--- src/rtl/imem_arbiter_pkg.sv ---
// Shared types for the instruction-memory arbiter: FSM state and access owner
// encodings, counter widths and the starvation test used by the winner select.
package imem_arbiter_pkg;

  typedef enum logic [1:0] {
    ST_IDLE  = 2'd0,
    ST_ISSUE = 2'd1,
    ST_WAIT  = 2'd2,
    ST_DONE  = 2'd3
  } state_e;

  typedef enum logic {
    OWN_FETCH = 1'b0,
    OWN_LD    = 1'b1
  } owner_e;

  // MEM_LAT tops out at 7, so lat_cnt never needs more than 3 bits;
  // STARVE_MAX tops out at 15, so starve_cnt fits in 4.
  localparam int unsigned LAT_W    = 3;
  localparam int unsigned STARVE_W = 4;

  function automatic logic starved(input logic [STARVE_W-1:0] cnt,
                                   input int unsigned         limit);
    return cnt == STARVE_W'(limit);
  endfunction

endpackage

--- src/rtl/imem_arbiter_if.sv ---
// Bus bundle between the arbiter and its neighbours: fetch port, loader port
// and the single-port instruction memory. The arbiter uses the slave view.
interface imem_arbiter_if #(
  parameter int unsigned ADDR_W = 32,
  parameter int unsigned DATA_W = 32
);

  logic              fetch_req;
  logic [ADDR_W-1:0] fetch_addr;
  logic              fetch_flush;
  logic              fetch_gnt;
  logic              fetch_rvalid;
  logic [DATA_W-1:0] fetch_rdata;
  logic              stall_fetch;

  logic              ld_req;
  logic              ld_we;
  logic [ADDR_W-1:0] ld_addr;
  logic [DATA_W-1:0] ld_wdata;
  logic              ld_gnt;
  logic              ld_rvalid;
  logic [DATA_W-1:0] ld_rdata;

  logic              mem_en;
  logic              mem_we;
  logic [ADDR_W-1:0] mem_addr;
  logic [DATA_W-1:0] mem_wdata;
  logic [DATA_W-1:0] mem_rdata;

  modport slave (
    input  fetch_req, fetch_addr, fetch_flush,
    input  ld_req, ld_we, ld_addr, ld_wdata,
    input  mem_rdata,
    output fetch_gnt, fetch_rvalid, fetch_rdata, stall_fetch,
    output ld_gnt, ld_rvalid, ld_rdata,
    output mem_en, mem_we, mem_addr, mem_wdata
  );

  modport master (
    output fetch_req, fetch_addr, fetch_flush,
    output ld_req, ld_we, ld_addr, ld_wdata,
    output mem_rdata,
    input  fetch_gnt, fetch_rvalid, fetch_rdata, stall_fetch,
    input  ld_gnt, ld_rvalid, ld_rdata,
    input  mem_en, mem_we, mem_addr, mem_wdata
  );

endinterface

--- src/rtl/imem_arbiter_pick.sv ---
// Combinational winner select: the loader normally has priority, but a fetch
// that has watched STARVE_MAX loader grants in a row is let through first.
module imem_arb_pick
  import imem_arbiter_pkg::*;
#(
  parameter int unsigned STARVE_MAX = 4
) (
  input  logic                fetch_req_i,
  input  logic                ld_req_i,
  input  logic [STARVE_W-1:0] starve_cnt_i,
  output logic                valid_o,
  output owner_e              owner_o
);

  always_comb begin
    valid_o = fetch_req_i | ld_req_i;
    owner_o = OWN_FETCH;
    if (fetch_req_i && starved(starve_cnt_i, STARVE_MAX)) begin
      owner_o = OWN_FETCH;
    end else if (ld_req_i) begin
      owner_o = OWN_LD;
    end else begin
      owner_o = OWN_FETCH;
    end
  end

endmodule

--- src/rtl/imem_arbiter.sv ---
// Instruction-memory arbiter: shares a fixed-latency single-port imem between
// fetch reads and loader writes/readbacks, one access in flight at a time.
module imem_arbiter
  import imem_arbiter_pkg::*;
#(
  parameter int unsigned ADDR_W     = 32,
  parameter int unsigned DATA_W     = 32,
  parameter int unsigned MEM_LAT    = 1,
  parameter int unsigned STARVE_MAX = 4
) (
  input logic           clk,
  input logic           rst,
  imem_arbiter_if.slave bus
);

  state_e              state_q, state_d;
  owner_e              owner_q, owner_d;
  logic                we_q, we_d;
  logic [ADDR_W-1:0]   addr_q, addr_d;
  logic [DATA_W-1:0]   wdata_q, wdata_d;
  logic [LAT_W-1:0]    lat_cnt_q, lat_cnt_d;
  logic [STARVE_W-1:0] starve_cnt_q, starve_cnt_d;
  logic                drop_q, drop_d;
  logic [DATA_W-1:0]   fetch_rdata_q, fetch_rdata_d;
  logic [DATA_W-1:0]   ld_rdata_q, ld_rdata_d;

  logic   pick_valid;
  owner_e pick_owner;
  logic   grant;
  logic   lat_done;

  imem_arb_pick #(
    .STARVE_MAX (STARVE_MAX)
  ) u_pick (
    .fetch_req_i  (bus.fetch_req),
    .ld_req_i     (bus.ld_req),
    .starve_cnt_i (starve_cnt_q),
    .valid_o      (pick_valid),
    .owner_o      (pick_owner)
  );

  // Grants are held off while reset is asserted, even though the FSM sits in IDLE.
  assign grant    = (state_q == ST_IDLE) && rst && pick_valid;
  assign lat_done = (lat_cnt_q == '0);

  always_ff @(posedge clk) begin
    if (!rst) begin
      state_q <= ST_IDLE;
    end else begin
      state_q <= state_d;
    end
  end

  always_comb begin
    state_d = state_q;
    unique case (state_q)
      ST_IDLE:  if (grant) state_d = ST_ISSUE;
      ST_ISSUE: state_d = ST_WAIT;
      ST_WAIT:  if (lat_done) state_d = ST_DONE;
      ST_DONE:  state_d = ST_IDLE;
      default:  state_d = ST_IDLE;
    endcase
  end

  // A flush seen in the DONE cycle itself still suppresses that fetch response.
  always_comb begin
    bus.fetch_gnt    = grant && (pick_owner == OWN_FETCH);
    bus.ld_gnt       = grant && (pick_owner == OWN_LD);
    bus.stall_fetch  = bus.fetch_req && !bus.fetch_gnt;
    bus.mem_en       = (state_q == ST_ISSUE);
    bus.mem_we       = (state_q == ST_ISSUE) && we_q;
    bus.mem_addr     = addr_q;
    bus.mem_wdata    = wdata_q;
    bus.fetch_rvalid = (state_q == ST_DONE) && rst && (owner_q == OWN_FETCH)
                       && !drop_q && !bus.fetch_flush;
    bus.ld_rvalid    = (state_q == ST_DONE) && rst && (owner_q == OWN_LD);
    bus.fetch_rdata  = fetch_rdata_q;
    bus.ld_rdata     = ld_rdata_q;
  end

  always_comb begin
    owner_d       = owner_q;
    we_d          = we_q;
    addr_d        = addr_q;
    wdata_d       = wdata_q;
    lat_cnt_d     = lat_cnt_q;
    starve_cnt_d  = starve_cnt_q;
    drop_d        = drop_q;
    fetch_rdata_d = fetch_rdata_q;
    ld_rdata_d    = ld_rdata_q;

    if (grant) begin
      owner_d = pick_owner;
      if (pick_owner == OWN_LD) begin
        we_d    = bus.ld_we;
        addr_d  = bus.ld_addr;
        wdata_d = bus.ld_wdata;
      end else begin
        we_d    = 1'b0;
        addr_d  = bus.fetch_addr;
        wdata_d = '0;
      end
    end

    if (!bus.fetch_req) begin
      starve_cnt_d = '0;
    end else if (grant && (pick_owner == OWN_FETCH)) begin
      starve_cnt_d = '0;
    end else if (grant && (pick_owner == OWN_LD) && !starved(starve_cnt_q, STARVE_MAX)) begin
      starve_cnt_d = starve_cnt_q + STARVE_W'(1);
    end

    if (state_q == ST_ISSUE) begin
      lat_cnt_d = LAT_W'(MEM_LAT - 1);
    end else if ((state_q == ST_WAIT) && !lat_done) begin
      lat_cnt_d = lat_cnt_q - LAT_W'(1);
    end

    // Writes still wait out the full latency and report zero as readback.
    if ((state_q == ST_WAIT) && lat_done) begin
      if (owner_q == OWN_FETCH) begin
        fetch_rdata_d = bus.mem_rdata;
      end else begin
        ld_rdata_d = we_q ? '0 : bus.mem_rdata;
      end
    end

    if ((state_q == ST_IDLE) || (state_q == ST_DONE)) begin
      drop_d = 1'b0;
    end else if (bus.fetch_flush && (owner_q == OWN_FETCH)) begin
      drop_d = 1'b1;
    end
  end

  always_ff @(posedge clk) begin
    if (!rst) begin
      owner_q       <= OWN_FETCH;
      we_q          <= 1'b0;
      addr_q        <= '0;
      wdata_q       <= '0;
      lat_cnt_q     <= '0;
      starve_cnt_q  <= '0;
      drop_q        <= 1'b0;
      fetch_rdata_q <= '0;
      ld_rdata_q    <= '0;
    end else begin
      owner_q       <= owner_d;
      we_q          <= we_d;
      addr_q        <= addr_d;
      wdata_q       <= wdata_d;
      lat_cnt_q     <= lat_cnt_d;
      starve_cnt_q  <= starve_cnt_d;
      drop_q        <= drop_d;
      fetch_rdata_q <= fetch_rdata_d;
      ld_rdata_q    <= ld_rdata_d;
    end
  end

endmodule

--- src/flat_wrapper.sv ---
// flat-port wrapper written by rule: the top's interface ports become plain ports
module imem_arbiter_flat import imem_arbiter_pkg::*;
#(
  parameter int unsigned ADDR_W     = 32,
  parameter int unsigned DATA_W     = 32,
  parameter int unsigned MEM_LAT    = 1,
  parameter int unsigned STARVE_MAX = 4
)
  (clk, rst, bus_fetch_req, bus_fetch_addr, bus_fetch_flush, bus_ld_req, bus_ld_we, bus_ld_addr, bus_ld_wdata, bus_mem_rdata, bus_fetch_gnt, bus_fetch_rvalid, bus_fetch_rdata, bus_stall_fetch, bus_ld_gnt, bus_ld_rvalid, bus_ld_rdata, bus_mem_en, bus_mem_we, bus_mem_addr, bus_mem_wdata);
  imem_arbiter_if #(.ADDR_W(ADDR_W), .DATA_W(DATA_W)) bus_i ();
  input logic clk;
  input logic rst;
  input wire logic [$bits(bus_i.fetch_req)-1:0] bus_fetch_req;
  input wire logic [$bits(bus_i.fetch_addr)-1:0] bus_fetch_addr;
  input wire logic [$bits(bus_i.fetch_flush)-1:0] bus_fetch_flush;
  input wire logic [$bits(bus_i.ld_req)-1:0] bus_ld_req;
  input wire logic [$bits(bus_i.ld_we)-1:0] bus_ld_we;
  input wire logic [$bits(bus_i.ld_addr)-1:0] bus_ld_addr;
  input wire logic [$bits(bus_i.ld_wdata)-1:0] bus_ld_wdata;
  input wire logic [$bits(bus_i.mem_rdata)-1:0] bus_mem_rdata;
  output wire logic [$bits(bus_i.fetch_gnt)-1:0] bus_fetch_gnt;
  output wire logic [$bits(bus_i.fetch_rvalid)-1:0] bus_fetch_rvalid;
  output wire logic [$bits(bus_i.fetch_rdata)-1:0] bus_fetch_rdata;
  output wire logic [$bits(bus_i.stall_fetch)-1:0] bus_stall_fetch;
  output wire logic [$bits(bus_i.ld_gnt)-1:0] bus_ld_gnt;
  output wire logic [$bits(bus_i.ld_rvalid)-1:0] bus_ld_rvalid;
  output wire logic [$bits(bus_i.ld_rdata)-1:0] bus_ld_rdata;
  output wire logic [$bits(bus_i.mem_en)-1:0] bus_mem_en;
  output wire logic [$bits(bus_i.mem_we)-1:0] bus_mem_we;
  output wire logic [$bits(bus_i.mem_addr)-1:0] bus_mem_addr;
  output wire logic [$bits(bus_i.mem_wdata)-1:0] bus_mem_wdata;
  assign bus_i.fetch_req = bus_fetch_req;
  assign bus_i.fetch_addr = bus_fetch_addr;
  assign bus_i.fetch_flush = bus_fetch_flush;
  assign bus_i.ld_req = bus_ld_req;
  assign bus_i.ld_we = bus_ld_we;
  assign bus_i.ld_addr = bus_ld_addr;
  assign bus_i.ld_wdata = bus_ld_wdata;
  assign bus_i.mem_rdata = bus_mem_rdata;
  assign bus_fetch_gnt = bus_i.fetch_gnt;
  assign bus_fetch_rvalid = bus_i.fetch_rvalid;
  assign bus_fetch_rdata = bus_i.fetch_rdata;
  assign bus_stall_fetch = bus_i.stall_fetch;
  assign bus_ld_gnt = bus_i.ld_gnt;
  assign bus_ld_rvalid = bus_i.ld_rvalid;
  assign bus_ld_rdata = bus_i.ld_rdata;
  assign bus_mem_en = bus_i.mem_en;
  assign bus_mem_we = bus_i.mem_we;
  assign bus_mem_addr = bus_i.mem_addr;
  assign bus_mem_wdata = bus_i.mem_wdata;
  imem_arbiter #(.ADDR_W(ADDR_W), .DATA_W(DATA_W), .MEM_LAT(MEM_LAT), .STARVE_MAX(STARVE_MAX)) u_core (.clk(clk), .rst(rst), .bus(bus_i));
endmodule
--- config.mk ---
export PLATFORM = ihp-sg13g2
export DESIGN_NAME = imem_arbiter_flat
export DESIGN_NICKNAME = d
export VERILOG_FILES = /design/src/rtl/imem_arbiter_pkg.sv /design/src/rtl/imem_arbiter_if.sv /design/src/rtl/imem_arbiter_pick.sv /design/src/rtl/imem_arbiter.sv /design/src/flat_wrapper.sv
export SDC_FILE = /design/constraint.sdc
export NUM_CORES = 1
export LEC_CHECK = 0
export BUFFER_PORTS_ARGS = -buffer_cell sg13g2_buf_2
export CORE_MARGIN = 25
export CORE_UTILIZATION = 40
export DETAILED_ROUTE_END_ITERATION = 10
export PLACE_DENSITY = 0.64
export SLEW_MARGIN = 20
export SYNTH_ARGS = -nofsm -noshare
export SYNTH_HDL_FRONTEND = slang
export SYNTH_SLANG_ARGS = --single-unit
export TNS_END_PERCENT = 30
--- constraint.sdc ---
create_clock -name clk -period 2.3 [get_ports clk]
set_input_delay 0.69 -clock clk [delete_from_list [all_inputs] [get_ports clk]]
set_output_delay 0.69 -clock clk [all_outputs]
set_load 0.05 [all_outputs]
==> results of run 1 <==
## cell usage after synthesis, drive strengths merged, types with 2 or more instances
cell | count | area share
inv | 6 | 0.0026
nor2b | 2 | 0.0015
nor4 | 7 | 0.0078
nand3 | 70 | 0.051
nor2 | 10 | 0.0058
nor3 | 8 | 0.0064
nand4 | 33 | 0.029
a21oi | 100 | 0.073
buf | 82 | 0.067
o21ai | 132 | 0.096
nand3b | 32 | 0.033
nand2 | 70 | 0.041
xnor2 | 4 | 0.0046
nand2b | 2 | 0.0019
a22oi | 2 | 0.0017
dfrbpq | 140 | 0.55
and2 | 35 | 0.025
## power breakdown
group          internal, W  switching [W]
Combinational     0.000314       0.000666
Sequential         0.00354      0.0000643
Clock              0.00207       0.000869
Total              0.00593        0.00160
## stage by stage
step / setup WS (ps) / TNS, ps / std cells / utilization
detailed placement: 55.15 / 0 / 1184 / 0.5243
global placement: 113.4 / 0 / 1183 / 0.5241
floorplan: -19.90 / -19.90 / 879 / -
global route: 50.57 / 0 / 1245 / 0.5757
finish: 134.8 / 0 / 1245 / 0.5757
CTS: 52.52 / 0 / 1245 / 0.5756
## what timing repair did
| action | 4_1_cts | 5_1_grt |
|---|---|---|
| setup endpoints to repair | 0 | 1 |
| gates resized for setup | 0 | 1 |
| hold endpoints to repair | 0 | 0 |
## metal layers
metal | vias to the layer above | track usage | routed length, um
Metal4 | 0 | 0 | 237
Metal3 | 58 | 0.1427 | 15530
Metal5 | - | 0 | 0
Metal1 | 3589 | - | -
Metal2 | 3020 | 0.1913 | 16920
## worst min-delay path by stage
| stage | start | slack, ps | end | depth (start not counted) |
|---|---|---|---|---|
| after floorplan | u_core.drop_q | 270 | u_core.drop_q | 2 |
| after global placement | u_core.bus.ld_rdata[19] | 270 | u_core.bus.ld_rdata[19] | 2 |
| after detailed placement | u_core.bus.fetch_rdata[15] | 280 | u_core.bus.fetch_rdata[15] | 2 |
| after CTS | u_core.bus.fetch_rdata[15] | 290 | u_core.bus.fetch_rdata[15] | 2 |
| after global routing | u_core.bus.fetch_rdata[20] | 300 | u_core.bus.fetch_rdata[20] | 2 |
| final | u_core.bus.fetch_rdata[19] | 280 | u_core.bus.fetch_rdata[19] | 2 |
## layout by cell type (no fill, tap or decap), drive strengths merged
master,n
buf,436
dfrbpq,140
tiehi,140
o21ai,132
a21oi,100
nand2,70
nand3,70
and2,35
nand4,33
nand3b,32
inv,18
nor2,10
nor3,8
nor4,7
xnor2,4
nor2b,2
a22oi,2
nand2b,2
or4,1
or3,1
or2,1
mux2,1
## critical path, cell delays in order
cell     delay, ps
buf_2           70
inv_1           70
or4_1          270
nand2_1        100
nor2_2          70
buf_1           80
buf_2          130
## sequential cells by signal (all words and copies together) (netlist names)
register / flops
u_core.owner_q: 1
u_core.state_q: 2
u_core.we_q: 1
u_core.drop_q: 1
u_core.bus.ld_rdata: 32
u_core.lat_cnt_q: 3
u_core.bus.fetch_rdata: 32
u_core.bus.mem_addr: 32
u_core.bus.mem_wdata: 32
u_core.starve_cnt_q: 4
## area by class of cell
class	count	area, sq um
multi-input cells	511	4781
clock buffers	49	1504
clock inverters	12	65.32
repair buffers	387	3377
tie cells	140	1016
flip-flops and latches	140	6858
fillers	1729	13000
inverters	6	32.66
## kinds of logic after synthesis
logic type | synth area share
compound gates | 0.1705
xor+xnor | 0.004644
buf+inv | 0.06995
flops | 0.5485
mux | 0.001451
other cells | 0.0005805
simple gates | 0.2043
==> impl_metrics.json, run 1 <==
{
  "diodes": 0,
  "rsz0062_at_grt": "false",
  "syn_inst": 740,
  "clk_path_buf_depth": 3,
  "num_vias": 6667,
  "min_period_ps": 2165,
  "cts.clk_slew.worst_paths_ps": 20,
  "setup_viol": 0,
  "num_io_pins": 269,
  "core_area_sq_um": 30630,
  "power_density_nw_per_um2": 426.7,
  "period_share": 0.9414,
  "fmax_mhz": 461.9,
  "grt_antenna_before_repair": 0,
  "yosysSeqAreaShare": 0.5485,
  "power_w": 0.007525,
  "cap_violations": 0,
  "nNetsFinal": 1369,
  "r2r-end": "u_core.bus.mem_wdata[28]",
  "syn_avg_cell_area_sq_um": 16.90,
  "grt_pass1_vias": 7061,
  "worstMarginPinSlew_ps": 385.4,
  "slew_headroom": 0.8463,
  "path_max_fanout": 5,
  "clkSinkCount": 140,
  "rrSetupSlack_ps": 680,
  "syn_area_sq_um": 12500,
  "dieHeight_um": 226.8,
  "required_ps": 1610,
  "grt_max_degree": 17,
  "synth_seq_cells": 140,
  "gp_congestion": 0.5745,
  "crit_type": "input pin to primary output",
  "start_util": 0.4082,
  "drt-total-wl_um": 32690,
  "drt-initial-drc-count": 315,
  "drv_fanout": 1,
  "drc": 0,
  "yosys_warnings": 1,
  "grt_pass1_wl_um": 48070,
  "yosysUniqueCellTypes": 29,
  "cts-root-buf": "buf_8",
  "drt-wirelength-per-cell_um": 26.26,
  "grt_overflow": 0,
  "clk_latency_ps": 370,
  "areaGrowthSynthToFinish_pct": 41.04,
  "worst_hold_slack_ps": 282.6,
  "rows": 46,
  "peakVddDrop_uv": 7296,
  "die_width_um": 226.8,
  "r2r_cells": 8,
  "crit_end": "bus_ld_gnt",
  "finalHoldViolCount": 0,
  "startpoint": "bus_fetch_req",
  "dr.pass1.iters": 4,
  "stdcell_area_sq_um": 17630,
  "end_kind": "primary output",
  "skew_ps": 5.261,
  "ant_nets": 0,
  "port_buffers": 268,
  "drv_slew": 0,
  "hold_class": "flop to flop",
  "cts_max_level": 5,
  "dpl_cell_area_sq_um": 16060,
  "violations": "max-fanout violations",
  "vias_per_cell": 5.355,
  "grt_usage": 0.08236,
  "holdBufCountCts": 0,
  "synth_flop_cell": "dfrbpq_1",
  "cts_made_buffers": 49,
  "place_hpwl_um": 26780,
  "cts_tree": "done",
  "p_leak_nw": 912.1,
  "taps": 0,
  "die_area_sq_um": 51440,
  "outcome": "complete, but fails checks",
  "worst_ep_arrival_time_ps": 1480,
  "reg2reg_from": "u_core.starve_cnt_q[1]",
  "final_layout_size_suffix_gt1_frac": 0.2691,
  "cts_setup_buffers": 0,
  "cp-start-kind": "input pin"
}
No activity file was read; power rests on OpenSTA's default activity.
==> run 2, diff against run 1 <==
- PLACE_DENSITY: 0.64 -> 0.66
==> run 2 against run 1 <==
  * The run still ends with max-fanout violations unresolved
  * Non-clock buffer count unchanged
  * First-iteration DRC count is 0.32% lower
  * Final cell count unchanged
  * Sequential share of layout area up 0.12 points
  * Critical endpoint is now bus_stall_fetch
  * Largest power group unchanged
==> impl_metrics.json, run 2 (synthesis gave the netlist of run 1 again) <==
{
  "rsz0062_at_grt": "false",
  "rrSetupSlack_ps": 620,
  "num_vias": 6660,
  "fmax_mhz": 478.2,
  "layout_commonest_cell": "buf_2",
  "holdBufCountCts": 0,
  "layout.cells.non_filler": 1245,
  "grt_overflow": 0,
  "placed_cells": 1184,
  "worst_ep_arrival_time_ps": 1400,
  "dr.pass1.iters": 4,
  "drt-wirelength-per-cell_um": 26.83,
  "drt-total-wl_um": 33410,
  "num_io_pins": 269,
  "cts_max_level": 5,
  "cts_setup_buffers": 0,
  "areaGrowthSynthToFinish_pct": 40.59,
  "nNetsFinal": 1369,
  "rows": 46,
  "grt_antenna_before_repair": 0,
  "period_share": 0.9092,
  "clk_path_buf_depth": 3,
  "taps": 0,
  "crit_type": "input pin to primary output",
  "die_width_um": 226.8,
  "cap_violations": 0,
  "die_area_sq_um": 51440,
  "outcome": "complete, but fails checks",
  "worst_hold_slack_ps": 282.7,
  "violations": "max-fanout violations",
  "skew_ps": 6.123,
  "holdPathEnd": "u_core.bus.ld_rdata[10]",
  "fin_util": 0.5739,
  "r2r-end": "u_core.bus.mem_wdata[27]",
  "clkSinkCount": 140,
  "p_leak_nw": 920.7,
  "cp-start-kind": "input pin",
  "grt_pass1_vias": 6998,
  "final_layout_size_suffix_gt1_frac": 0.2667,
  "cts-root-buf": "buf_8",
  "most-common-layout-cells": "275 x buf_2, 140 x dfrbpq_1, 140 x tiehi",
  "grt_usage": 0.08463,
  "fill_cells": 1732,
  "clk_latency_ps": 370,
  "r2r_cells": 9,
  "reg2reg_from": "u_core.starve_cnt_q[1]",
  "tns_ps": 0,
  "min_period_ps": 2091,
  "setup_viol": 0,
  "worstMarginPinSlew_ps": 399.6,
  "end_kind": "primary output",
  "peakVddDrop_uv": 6426,
  "drt-initial-drc-count": 314,
  "path_max_fanout": 6,
  "ant_nets": 0,
  "grt_max_degree": 17,
  "place_hpwl_um": 27040,
  "drv_fanout": 1,
  "drv_slew": 0,
  "drc": 0,
  "cts_made_buffers": 49,
  "min_path_cells": 2,
  "gp_congestion": 0.5875,
  "start_util": 0.4082,
  "cts_tree": "done",
  "diodes": 0,
  "required_ps": 1610,
  "port_buffers": 268,
  "grt_pass1_wl_um": 49050,
  "vias_per_cell": 5.349,
  "slew_headroom": 0.8406,
  "power_density_nw_per_um2": 428.2,
  "dieHeight_um": 226.8,
  "hold_start": "u_core.bus.ld_rdata[10]",
  "cts_resized": 0,
  "cts.clk_slew.worst_paths_ps": 20,
  "hold_class": "flop to flop",
  "finalHoldViolCount": 0,
  "core_area_sq_um": 30630
}
## run 2: final cells by class
type | count | area [sq um] | share of cell area
tie cells | 140 | 1016 | 0.05780
clock buffers | 49 | 1504 | 0.08557
repair buffers | 387 | 3324 | 0.1891
flip-flops and latches | 140 | 6858 | 0.3902
multi-input cells | 511 | 4777 | 0.2718
inverters | 6 | 32.66 | 0.001858
clock inverters | 12 | 65.32 | 0.003716
## run 2: how the worst max path moves through the flow
stage / endpoint / cells after the start / slack, ps / startpoint
2_1_floorplan: bus_stall_fetch / 8 / -20 / rst
3_3_place_gp: bus_fetch_gnt / 5 / 220 / rst
3_5_place_dp: u_core.bus.mem_wdata[27] / 10 / 190 / bus_fetch_req
4_1_cts: bus_fetch_gnt / 5 / 200 / bus_ld_req
5_1_grt: bus_stall_fetch / 6 / 140 / rst
6_report: bus_stall_fetch / 6 / 210 / bus_fetch_req
## run 2: worst max-delay path, stage by stage
cell and delay, ps:
buf_2 70, inv_1 40, or4_1 230, a21oi_2 170, nor2_2 60, buf_2 140
## run 2: metal layers
| layer | share of wire | GRT usage | vias to the layer above | wire length (um) |
|---|---|---|---|---|
| Metal2 | 0.51 | 0.1998 | 3004 | 17070 |
| Metal4 | 0.014 | 0 | 0 | 478 |
| Metal3 | 0.47 | 0.1441 | 69 | 15860 |
| Metal1 | - | - | 3587 | - |
| Metal5 | 0 | 0 | - | 0 |
## run 2: report_power, final
| part | total (W) | switching, W | internal (W) |
|---|---|---|---|
| sequential | 0.00360 | 0.0000661 | 0.00354 |
| combinational | 0.000964 | 0.000664 | 0.000299 |
| clock | 0.00296 | 0.000885 | 0.00207 |
## run 2: metrics by stage
step / setup WS (ps) / total power, W / instance area [sq um]
CTS: 195.0 / 0.007580 / 17580
global route: 141.8 / 0.007794 / 17580
global placement: 222.6 / 0.004586 / 16010
finish: 208.8 / 0.007527 / 17580
floorplan: -19.90 / 0.004267 / 13530
detailed placement: 187.8 / 0.004593 / 16010
==> run 3, diff against run 2 <==
- GPL_ROUTABILITY_DRIVEN: default -> 0
- SYNTH_HIERARCHICAL: default -> 1
==> run 3 against run 2 <==
  * The flow still finishes with violations (max-fanout violations)
  * Largest power group unchanged
  * Hold slack improved by 8.3 ps
  * Sequential power barely moved
  * Register-to-register slack got worse by 90 ps
  * Critical path depth did not move
  * Sequential cell count did not move
  * Global-route usage fell by 0.081 points
  * Final cell count did not move
  * Worst setup slack got worse by 56 ps
  * Synthesized cell count rose by 0.95%
  * Wire length rose by 3.5%
  * Maximum frequency fell by 2.6%
  * Largest cell class unchanged
==> impl_metrics.json, run 3 <==
{
  "drt-wirelength-per-cell_um": 27.78,
  "swShare": 0.2146,
  "finalHoldViolCount": 0,
  "cts-root-buf": "buf_8",
  "clkSinkCount": 140,
  "cts_made_buffers": 49,
  "yosysTopAreaCellShare": 0.5193,
  "drt-initial-drc-count": 330,
  "skew_ps": 4.510,
  "synthSimpleGateAreaFrac": 0.1930,
  "rows": 47,
  "required_ps": 1610,
  "synth_flop_cell": "dfrbpq_1",
  "cap_violations": 0,
  "outcome": "complete, but fails checks",
  "end_kind": "primary output",
  "syn_area_sq_um": 13210,
  "grt_pass1_wl_um": 51570,
  "peakVddDrop_uv": 10380,
  "synth_seq_cells": 140,
  "worstMarginPinSlew_ps": 402.0,
  "layout_commonest_cell": "buf_2",
  "vias_per_cell": 5.379,
  "syn_avg_cell_area_sq_um": 17.68,
  "ant_nets": 0,
  "cts_resized": 0,
  "synth-xor-area-share": 0,
  "grt_pass1_vias": 7251,
  "drt-total-wl_um": 34590,
  "most-common-layout-cells": "270 x buf_2, 140 x dfrbpq_1, 140 x tiehi",
  "yosysUniqueCellTypes": 28,
  "power_w": 0.007557,
  "grt_antenna_before_repair": 0,
  "synthTopCellsByCount": "140 x dfrbpq_1, 100 x nor3_1, 99 x mux2_1",
  "synth_area_leaders": "dfrbpq_1 52%, mux2_1 14%, nor3_1 6.9%",
  "die_width_um": 231.7,
  "fin_util": 0.5693,
  "dpl_cell_area_sq_um": 16730,
  "hold_class": "flop to flop",
  "clk_path_buf_depth": 3,
  "drv_fanout": 1,
  "yosysSeqAreaShare": 0.5193,
  "yosys.area.top_type": "dfrbpq_1",
  "intPower_w": 0.005934,
  "cts_setup_buffers": 0,
  "die_area_sq_um": 53690,
  "path_max_fanout": 6,
  "muxShareOfSynthArea": 0.1360,
  "clk_latency_ps": 370,
  "setup_slack_ps": 153.2,
  "place_hpwl_um": 28090,
  "power_frac_comb": 0.134,
  "min_period_ps": 2147,
  "p_leak_nw": 972.8,
  "grt_max_degree": 17,
  "num_io_pins": 269,
  "cts_tree": "done",
  "tns_ps": 0,
  "slew_headroom": 0.8397,
  "drv_slew": 0,
  "core_area_sq_um": 32150,
  "grt_overflow": 0,
  "clockPowerShare": 0.393,
  "violations": "max-fanout violations",
  "taps": 0,
  "synth_comb_area_leader": "simple AND/OR/NAND/NOR gates",
  "cts_max_level": 5,
  "power_frac_seq": 0.473,
  "grt_usage": 0.08382,
  "place_ws_ps": 110.5,
  "fmax_mhz": 465.8,
  "drc": 0,
  "period_share": 0.9334,
  "nNetsFinal": 1369,
  "cts.clk_slew.worst_paths_ps": 20,
  "switchingPower_w": 0.001622,
  "synth_compound_area_frac": 0.08064,
  "holdBufCountCts": 0,
  "dieHeight_um": 231.7,
  "num_vias": 6697,
  "yosys_warnings": 5,
  "worst_ep_arrival_time_ps": 1460,
  "fill_cells": 1796,
  "syn_inst": 747,
  "start_util": 0.4108,
  "setup_viol": 0,
  "yosysMostFrequentCell": "dfrbpq_1",
  "port_buffers": 268,
  "cp-start-kind": "flop",
  "diodes": 0,
  "rrSetupSlack_ps": 530,
  "dr.pass1.iters": 4,
  "areaGrowthSynthToFinish_pct": 38.59,
  "power_density_nw_per_um2": 412.8,
  "stdcell_area_sq_um": 18300,
  "final_layout_size_suffix_gt1_frac": 0.2627,
  "rsz0062_at_grt": "false",
  "crit_type": "flop to primary output"
}
==> run 3: path summary, 6_finish.rpt <==
check	depth (start not counted)	start	to
setup / recovery	6	u_core/starve_cnt_q[2]	bus_stall_fetch
setup reg to reg	8	u_core/starve_cnt_q[1]	u_core/bus.mem_wdata[0]
hold / removal	2	u_core/bus.mem_addr[14]	u_core/bus.mem_addr[14]
hold reg to reg	2	u_core/bus.mem_addr[14]	u_core/bus.mem_addr[14]
==> run 3: cell type report <==
class                      instances  area, sq um  share of cell area
clock buffer                      49         1504             0.08218
clock inverter                    12        65.32            0.003569
inverter                          40        219.5             0.01199
multi-input combinational        490         5436              0.2970
sequential                       140         6858              0.3747
tie                              140         1016             0.05551
timing repair buffer             374         3204              0.1751
==> run 3: routing by layer <==
layer | GRT usage | wire length, um | up-vias
Metal4 | 0.001922 | 649 | 0
Metal3 | 0.1471 | 17010 | 105
Metal5 | 0 | 0 | -
Metal1 | - | - | 3560
Metal2 | 0.1904 | 16930 | 3032
==> run 3: critical path, cell delays in order, from the launching register on <==
cell and delay, ps:
dfrbpq_1 230, inv_2 50, nor4_2 130, a21oi_1 200, nor4_2 250, nor2b_2 70
buf_2 160
==> run 3: through the flow <==
| stage | hold WS, ps | std cells |
|---|---|---|
| 2_1_floorplan | 272.2 | 886 |
| 3_3_place_gp | 281.6 | 1184 |
| 3_5_place_dp | 284.3 | 1184 |
| 4_1_cts | 291.3 | 1245 |
| 5_1_grt | 302.2 | 1245 |
| 6_report | 291.0 | 1245 |
==> run 3: power groups by stage <==
stage / Combinational (W) / Clock [W] / Sequential [W]
after global routing: 0.00110 / 0.00315 / 0.00358
after global placement: 0.00101 / 0 / 0.00360
after detailed placement: 0.00101 / 0 / 0.00360
final: 0.00101 / 0.00297 / 0.00357
after CTS: 0.00101 / 0.00302 / 0.00357
after floorplan: 0.000450 / 0 / 0.00383
==> run 3: cell families (layout without fill, tap and decap cells) <==
group                  count (synthesis)  after routing
other                                  1            140
buffers and inverters                116            475
flip-flops                           140            140
multiplexers                          99             99
AND/OR/NAND/NOR                      275            275
AO/OA/AOI/OAI                        116            116
